## src/rtl/vga_plot_arbiter.sv

```systemverilog
// vga_plot_arbiter: shares the single VGA plot port between three pixel producers
// (0 = map redraw, 1 = character sprite, 2 = overlay/UI). Ownership is granted
// round-robin for a whole transaction, with a one-cycle gap between owners.
// The plot outputs are registered, so a pixel appears one cycle after its strobe.
module vga_plot_arbiter #(
  parameter int         NREQ      = 3,
  parameter logic [1:0] RESET_PTR = 2'd2
) (
  input  logic                clock,
  input  logic                reset,
  input  logic [NREQ-1:0]     req,
  input  logic [NREQ-1:0]     plot_in,
  input  logic [9*NREQ-1:0]   x_in,
  input  logic [8*NREQ-1:0]   y_in,
  input  logic [3*NREQ-1:0]   color_in,
  output logic [NREQ-1:0]     grant,
  output logic [1:0]          owner,
  output logic                busy,
  output logic [8:0]          X,
  output logic [7:0]          Y,
  output logic [2:0]          color,
  output logic                drawOnVGA,
  output logic                plot_err
);

  typedef enum logic [1:0] {
    IDLE = 2'd0,
    OWN  = 2'd1,
    GAP  = 2'd2
  } state_t;

  state_t     state;
  logic [1:0] last_ptr;
  logic [2:0] pick;
  logic       sel_req;
  logic       sel_plot;
  logic [8:0] sel_x;
  logic [7:0] sel_y;
  logic [2:0] sel_c;

  // Round-robin choice: scan starting just after the last served index and
  // wrap around so the last owner has the lowest priority. Returns {found, idx}.
  function automatic logic [2:0] rr_pick(input logic [NREQ-1:0] r,
                                         input logic [1:0]      last);
    logic [2:0] result;
    logic [1:0] cand;
    result = 3'b000;
    // Walk from lowest to highest priority so the best candidate is written last.
    for (int d = NREQ; d >= 1; d--) begin
      cand = 2'((int'(last) + d) % NREQ);
      if (r[cand]) result = {1'b1, cand};
    end
    return result;
  endfunction

  assign pick = rr_pick(req, last_ptr);

  // Route the current owner's request, strobe and pixel slice to the plot path.
  always_comb begin
    sel_req  = req[0];
    sel_plot = plot_in[0];
    sel_x    = x_in[8:0];
    sel_y    = y_in[7:0];
    sel_c    = color_in[2:0];
    case (owner)
      2'd1: begin
        sel_req  = req[1];
        sel_plot = plot_in[1];
        sel_x    = x_in[17:9];
        sel_y    = y_in[15:8];
        sel_c    = color_in[5:3];
      end
      2'd2: begin
        sel_req  = req[2];
        sel_plot = plot_in[2];
        sel_x    = x_in[26:18];
        sel_y    = y_in[23:16];
        sel_c    = color_in[8:6];
      end
      default: ;
    endcase
  end

  // Ownership FSM with registered grant/owner/busy, plot outputs and the sticky error flag.
  always_ff @(posedge clock) begin
    if (reset) begin
      state     <= IDLE;
      grant     <= '0;
      owner     <= 2'd0;
      busy      <= 1'b0;
      X         <= 9'd0;
      Y         <= 8'd0;
      color     <= 3'd0;
      drawOnVGA <= 1'b0;
      plot_err  <= 1'b0;
      last_ptr  <= RESET_PTR;
    end else begin
      // A strobe from anyone without a grant is a protocol violation; its pixel is dropped.
      if (|(plot_in & ~grant)) plot_err <= 1'b1;
      drawOnVGA <= 1'b0;
      case (state)
        IDLE, GAP: begin
          if (pick[2]) begin
            grant <= NREQ'(1) << pick[1:0];
            owner <= pick[1:0];
            busy  <= 1'b1;
            state <= OWN;
          end else begin
            state <= IDLE;
          end
        end
        OWN: begin
          if (!sel_req) begin
            // Release: a strobe coinciding with the dropped request is discarded.
            grant    <= '0;
            busy     <= 1'b0;
            last_ptr <= owner;
            state    <= GAP;
          end else if (sel_plot) begin
            drawOnVGA <= 1'b1;
            X         <= sel_x;
            Y         <= sel_y;
            color     <= sel_c;
          end
        end
        default: begin
          grant <= '0;
          busy  <= 1'b0;
          state <= IDLE;
        end
      endcase
    end
  end

endmodule

```

## config.mk

```make
export PLATFORM = asap7
export DESIGN_NAME = vga_plot_arbiter
export DESIGN_NICKNAME = d
export VERILOG_FILES = /design/src/rtl/vga_plot_arbiter.sv
export SDC_FILE = /design/constraint.sdc
export NUM_CORES = 1
export LEC_CHECK = 0
export BUFFER_PORTS_ARGS = -buffer_cell BUFx2_ASAP7_75t_R
export CAP_MARGIN = 40
export CORE_MARGIN = 1.5
export CORE_UTILIZATION = 40
export CORNER = BC
export DETAILED_ROUTE_END_ITERATION = 10
export GPL_ROUTABILITY_DRIVEN = 0
export HOLD_SLACK_MARGIN = 2.0
export PLACE_DENSITY = 0.68
export SETUP_SLACK_MARGIN = 10.0
export SKIP_LAST_GASP = 1
export SLEW_MARGIN = 30
export SYNTH_ARGS = -nofsm -noshare
export SYNTH_HDL_FRONTEND = slang
export SYNTH_SLANG_ARGS = --single-unit
```

## constraint.sdc

```tcl
# times in ps, capacitances in fF
create_clock -name clock -period 311 [get_ports clock]
set_input_delay 62.2 -clock clock [delete_from_list [all_inputs] [get_ports clock]]
set_output_delay 62.2 -clock clock [all_outputs]
set_load 5 [all_outputs]
```

==> results.cfg, run 1 <==
[clock_tree]
cts.sinks = 32
clk_latency_ps = 37
cts_setup_buffers = 0
cts_root_buf = BUFx2
clk_path_buf_depth = 2
cts_hold_buf = 0
cts_tree = done
htree_levels = 2
clk_pin_slew_ps = 21
cts_buffers = 5
cts-resized-gates = 0

[worst_setup_path]
crit_type = reg -> reg
cp_slowest_cell = OR5x1
worstSetupEndpointType = register
cp.required_ps = 336
crit_fanout = 20
path_buf_inv = 1
crit_path_max_incr_delay_ps = 75
cp-start-kind = register
ff2ff_setup_slack_ps = 25
path_depth = 5
startpoint = owner[1]
ff2ff_path_depth = 5
worstPathArrival_ps = 311
timing.rr.start = owner[1]
cp-endpoint = Y[2]
r2r_end = Y[2]
crit_path_cell_trace = INVx1 > OA211x2 > OR5x1 > OR4x1 > OAI21x1
path_delay_family = simple AND/OR/NAND/NOR gates

[cells_and_area]
drive_gt1_share_pct = 48.5
nets = 458
final_area_sq_um = 41.4
n_fill_cell = 472
regArea_sq_um = 9.33
syn_to_final_growth_pct = 23.9
diodes = 0
multiInputGateArea_sq_um = 19.6

[synthesis]
synth_cells = 305
synth_nets = 373
syn_area_sq_um = 33.4
synthTopCellsByCount = INVx1, NAND2x1, OA211x2
yosysWarnings = 1
async_flop_share_pct = 0
avgSynthCellArea_sq_um = 0.109
synth_top_cell_by_area = DFFHQNx1
yosysMostFrequentCell = INVx1
ys_top_cells_by_area = DFFHQNx1, OA211x2, NAND2x1
yosysSeqAreaShare_pct = 27.9
ys_types = 23
synth-seq-cells = 32
synth_ff_type = DFFHQNx1
synth_top_area_share_pct = 27.9

[floorplanning]
initial_utilization_pct = 41.3
die_w_um = 12.1
dieArea_sq_um = 147
pin_count = 96
row_count = 33
die_y_um = 12.1
core_area_sq_um = 80.8

[power]
p_int_uw = 269
leakagePower_nw = 26.4
ir_drop_v = 0.00261
power_density_nw_per_um2 = 9640
switchingPower_uw = 130
p_comb_share_pct = 33.7
clock_power_share_pct = 22.5
p_sw_share_pct = 32.7
power_frac_seq_pct = 43.9

[route]
vias = 2880
drc = 0
viasPerCell = 6.32
drtPass1Iterations = 4
avgRoutedWirePerCell_um = 1.80
drt-total-wl_um = 822
first_iter_violations = 64
ant_nets = 0

[min_path]
min_path_type = reg -> reg

[outcome]
status = completed

[sta]
period_needed_ps = 286
hold_violations = 0
worst_pin_slew_ps = 107
rsz0062_at_grt = false
max_freq_mhz = 3500
period_share_pct = 91.9
finalSetupViolations = 0
fin_skew_ps = 2.72
slew_headroom_pct = 66.7
tns_ps = 0
drv_slew = 0

[global_routing]
grt_overflow_total = 0
grt_pass1_wl_um = 1330
grt_pass1_vias = 2881
grt_max_degree = 42
grt_usage_pct = 6.72

[placement]
dp.final_hpwl_um = 621
post_dp_cell_area_sq_um = 40.8
port_buffers = 95

[job]
cap_violations = 0
## routing by layer
| layer | track usage [%] | vias up | wire length [um] |
|---|---|---|---|
| M2 | 15.4 | 1456 | 339 |
| M4 | 2.78 | 50 | 80 |
| M3 | 12.2 | 184 | 358 |
| M7 | 0 | - | 0 |
| M5 | 2.56 | 0 | 44 |
| M6 | 0 | 0 | 0 |
| M1 | - | 1190 | - |
## worst register-to-register path, delay by kind of cell (launching register included)
kind,cells,stage delay [ps]
and+or+nand+nor,2,121
DFF,1,65
AOI/OAI and AO/OA,2,53
buffers and inverters,1,35
## cells in the final DEF (no fill, tap or decap)
master	n
INVx1	57
BUFx4f	2
OA31x2	1
OA22x2	1
AO22x1	1
BUFx3	6
BUFx2	100
OA211x2	46
OR5x1	1
NOR2x1	7
OAI21x1	20
OR4x1	22
OR3x1	3
AO21x1	4
AND4x1	1
NAND2x1	50
OR2x2	22
OA21x2	8
DFFHQNx1	32
AND3x1	2
AND2x2	3
AO221x1	1
## cells by family (layout without fill, tap and decap cells)
family / count (synthesis) / count (layout) / share of synthesized area (%)
AO/OA/AOI/OAI: 82 / 82 / 28.5
AND/OR/NAND/NOR: 111 / 111 / 30.2
buffers and inverters: 80 / 165 / 13.4
flip-flops: 32 / 32 / 27.9
## power groups by stage
stage	clock network, mW	registers [mW]	logic [mW]
2_1_floorplan	0	0.179	0.104
3_3_place_gp	0	0.181	0.134
3_5_place_dp	0	0.181	0.134
4_1_cts	0.0907	0.175	0.135
5_1_grt	0.0954	0.176	0.140
6_report	0.0896	0.175	0.134
## layout make-up
type,count,share of cell area (%)
inverters,57,6.03
well taps,66,4.65
clock buffers,7,1.44
multi-input cells,193,47.3
repair buffers,101,18.0
flip-flops and latches,32,22.6
## sequential cells by signal, summed over array words and instances (netlist names)
register	count
plot_err	1
state	2
owner	2
X	9
last_ptr	2
drawOnVGA	1
color	3
grant	3
busy	1
Y	8
## per-stage QoR
| step | worst slack (ps) | hold WS, ps | instances | power, mW | utilization (%) |
|---|---|---|---|---|---|
| floorplan | 112 | 43.2 | 305 | 0.283 | - |
| global placement | 36.3 | 44.6 | 449 | 0.315 | 50.5 |
| detailed placement | 31.8 | 44.4 | 449 | 0.316 | 50.5 |
| CTS | 26.3 | 45.0 | 456 | 0.401 | 51.2 |
| global route | 12.9 | 47.3 | 456 | 0.412 | 51.2 |
| finish | 25.1 | 45.0 | 456 | 0.399 | 51.2 |
## worst min path at each step
| stage | cells past startpoint | endpoint | startpoint |
|---|---|---|---|
| 2_1_floorplan | 2 | grant[0] | grant[0] |
| 3_3_place_gp | 2 | grant[0] | grant[0] |
| 3_5_place_dp | 2 | grant[0] | grant[0] |
| 4_1_cts | 2 | grant[0] | grant[0] |
| 5_1_grt | 2 | grant[0] | grant[0] |
| 6_report | 2 | grant[0] | grant[0] |
No activity file was read; power rests on OpenSTA's default activity.
==> run 2, diff against run 1 <==
BUFFER_PORTS_ARGS = default   (was -buffer_cell BUFx2_ASAP7_75t_R)
DONT_BUFFER_PORTS = 1   (was default)
PLACE_DENSITY = 0.58   (was 0.68)
==> run 2 against run 1 <==
- register-to-register slack improved by 16 ps
- largest cell class unchanged
- maximum frequency rose by 6.0%
- die area did not move
- design area fell by 16%
- clock skew rose by 1.1 ps
- via count fell by 13%
- sequential power barely moved
- global-route usage fell by 0.30 points
- sequential share of layout area rose by 4.3 points
- count of clock-buffer cells in the layout rose by 1
- power rose by 1.3%
- final cell count fell by 21%
==> results.cfg, run 2 (same netlist as run 1, synthesis figures left out) <==
[outcome]
status = completed

[cells_and_area]
diodes = 0
drive_gt1_share_pct = 32.1
final_area_sq_um = 34.8
layout_commonest_cell = INVx1
largest_reg_flops = 9
nets = 363
mostFrequentLayoutCells = INVx1, NAND2x1, OA211x2, DFFHQNx1
n_fill_cell = 435
reg_top3 = X x9, Y x8
syn_to_final_growth_pct = 4.24
regMostFlops = X
instances_no_fill = 362

[sta]
finalSetupViolations = 0
final.setup.worst_slack_ps = 41.3
max_freq_mhz = 3710
holdWs_ps = 20.1
tns_ps = 0
period_share_pct = 86.7
worst_pin_slew_ps = 103
period_needed_ps = 270
rsz0062_at_grt = false
slew_headroom_pct = 67.7
hold_violations = 0
fin_skew_ps = 3.77
drv_slew = 0

[global_routing]
grt_overflow_total = 0
grt_max_degree = 51
grt_pass1_wl_um = 1230
grt_usage_pct = 6.42
grt_pass1_vias = 2452

[worst_setup_path]
path_buf_inv = 1
crit_fanout = 20
startpoint = owner[0]
crit_type = reg -> reg
worstPathArrival_ps = 295
cp.required_ps = 336
crit_path_cell_trace = BUFx3 > OA211x2 > OR5x1 > OR4x1 > OAI21x1
r2r_end = X[4]
cp-endpoint = X[4]
ff2ff_path_depth = 5
cp-start-kind = register
timing.rr.start = owner[0]
worstSetupEndpointType = register
path_delay_family = simple AND/OR/NAND/NOR gates
cp_slowest_cell = OR5x1
path_depth = 5
ff2ff_setup_slack_ps = 41
crit_path_max_incr_delay_ps = 74

[power]
ir_drop_v = 0.00297
power_density_nw_per_um2 = 11600
leakagePower_nw = 22.2

[route]
drt-total-wl_um = 780
viasPerCell = 6.95
first_iter_violations = 64
vias = 2515
avgRoutedWirePerCell_um = 2.15
drtPass1Iterations = 2
drc = 0
ant_nets = 0

[clock_tree]
clk_latency_ps = 38
cts-resized-gates = 0
htree_levels = 2
clk_path_buf_depth = 2
clk_pin_slew_ps = 24
cts_hold_buf = 0
cts_setup_buffers = 0
cts_buffers = 5
cts.sinks = 32
cts_tree = done
cts_root_buf = BUFx2

[placement]
dp_cells = 354
post_dp_cell_area_sq_um = 33.9
dp.final_hpwl_um = 584
pre_cts_ws_ps = 47.7
port_buffers = 0

[floorplanning]
die_y_um = 12.1
pin_count = 96
core_area_sq_um = 80.8
initial_utilization_pct = 41.3
die_w_um = 12.1
dieArea_sq_um = 147
row_count = 33

[job]
cap_violations = 0

[min_path]
min_path_type = in -> reg
[run 2: changes by cell type in the layout (fill, tap and decap cells not counted), sizes merged]
cell  delta
BUF     -94
[run 2: metrics by stage]
| stage | util, % | power (mW) |
|---|---|---|
| CTS | 43.1 | 0.407 |
| detailed placement | 41.9 | 0.282 |
| global placement | 41.9 | 0.282 |
| global route | 43.1 | 0.419 |
| floorplan | - | 0.283 |
| finish | 43.1 | 0.404 |
[run 2: worst register-to-register path, stage by stage, from the launching register on]
cell and delay, ps:
DFFHQNx1 68, BUFx3 33, OA211x2 30, OR5x1 75, OR4x1 44, OAI21x1 7
[run 2: routing by layer]
metal	global-route usage (%)	wire [um]	up-vias	part of all wire [%]
M6	0	0	0	0
M3	11.6	326	190	42
M2	13.9	305	1268	39
M7	0	0	-	0
M5	3.17	53	0	6.8
M1	-	-	1001	-
M4	3.05	95	56	12
[run 2: layout make-up]
class,instances,area [sq um],share of cell area [%]
repair buffers,6,0.525,1.51
multi-input cells,193,19.6,56.3
well taps,66,1.92,5.53
inverters,57,2.49,7.16
clock buffers,8,0.948,2.72
flip-flops and latches,32,9.33,26.8
[run 2: where the power goes]
| group | internal (mW) | total [mW] | leakage, nW | switching, mW |
|---|---|---|---|---|
| combinational | 0.0440 | 0.101 | 16.2 | 0.0570 |
| clock | 0.0725 | 0.128 | 0.761 | 0.0557 |
| sequential | 0.168 | 0.175 | 5.20 | 0.00732 |
[run 2: worst min path at each step]
stage | startpoint | to | slack [ps] | cells after the start
finish | reset | owner[0] | 20 | 1
global placement | grant[0] | grant[0] | 44 | 2
detailed placement | grant[0] | grant[0] | 44 | 2
floorplan | grant[0] | grant[0] | 43 | 2
global route | reset | owner[0] | 18 | 1
CTS | reset | owner[0] | 20 | 1
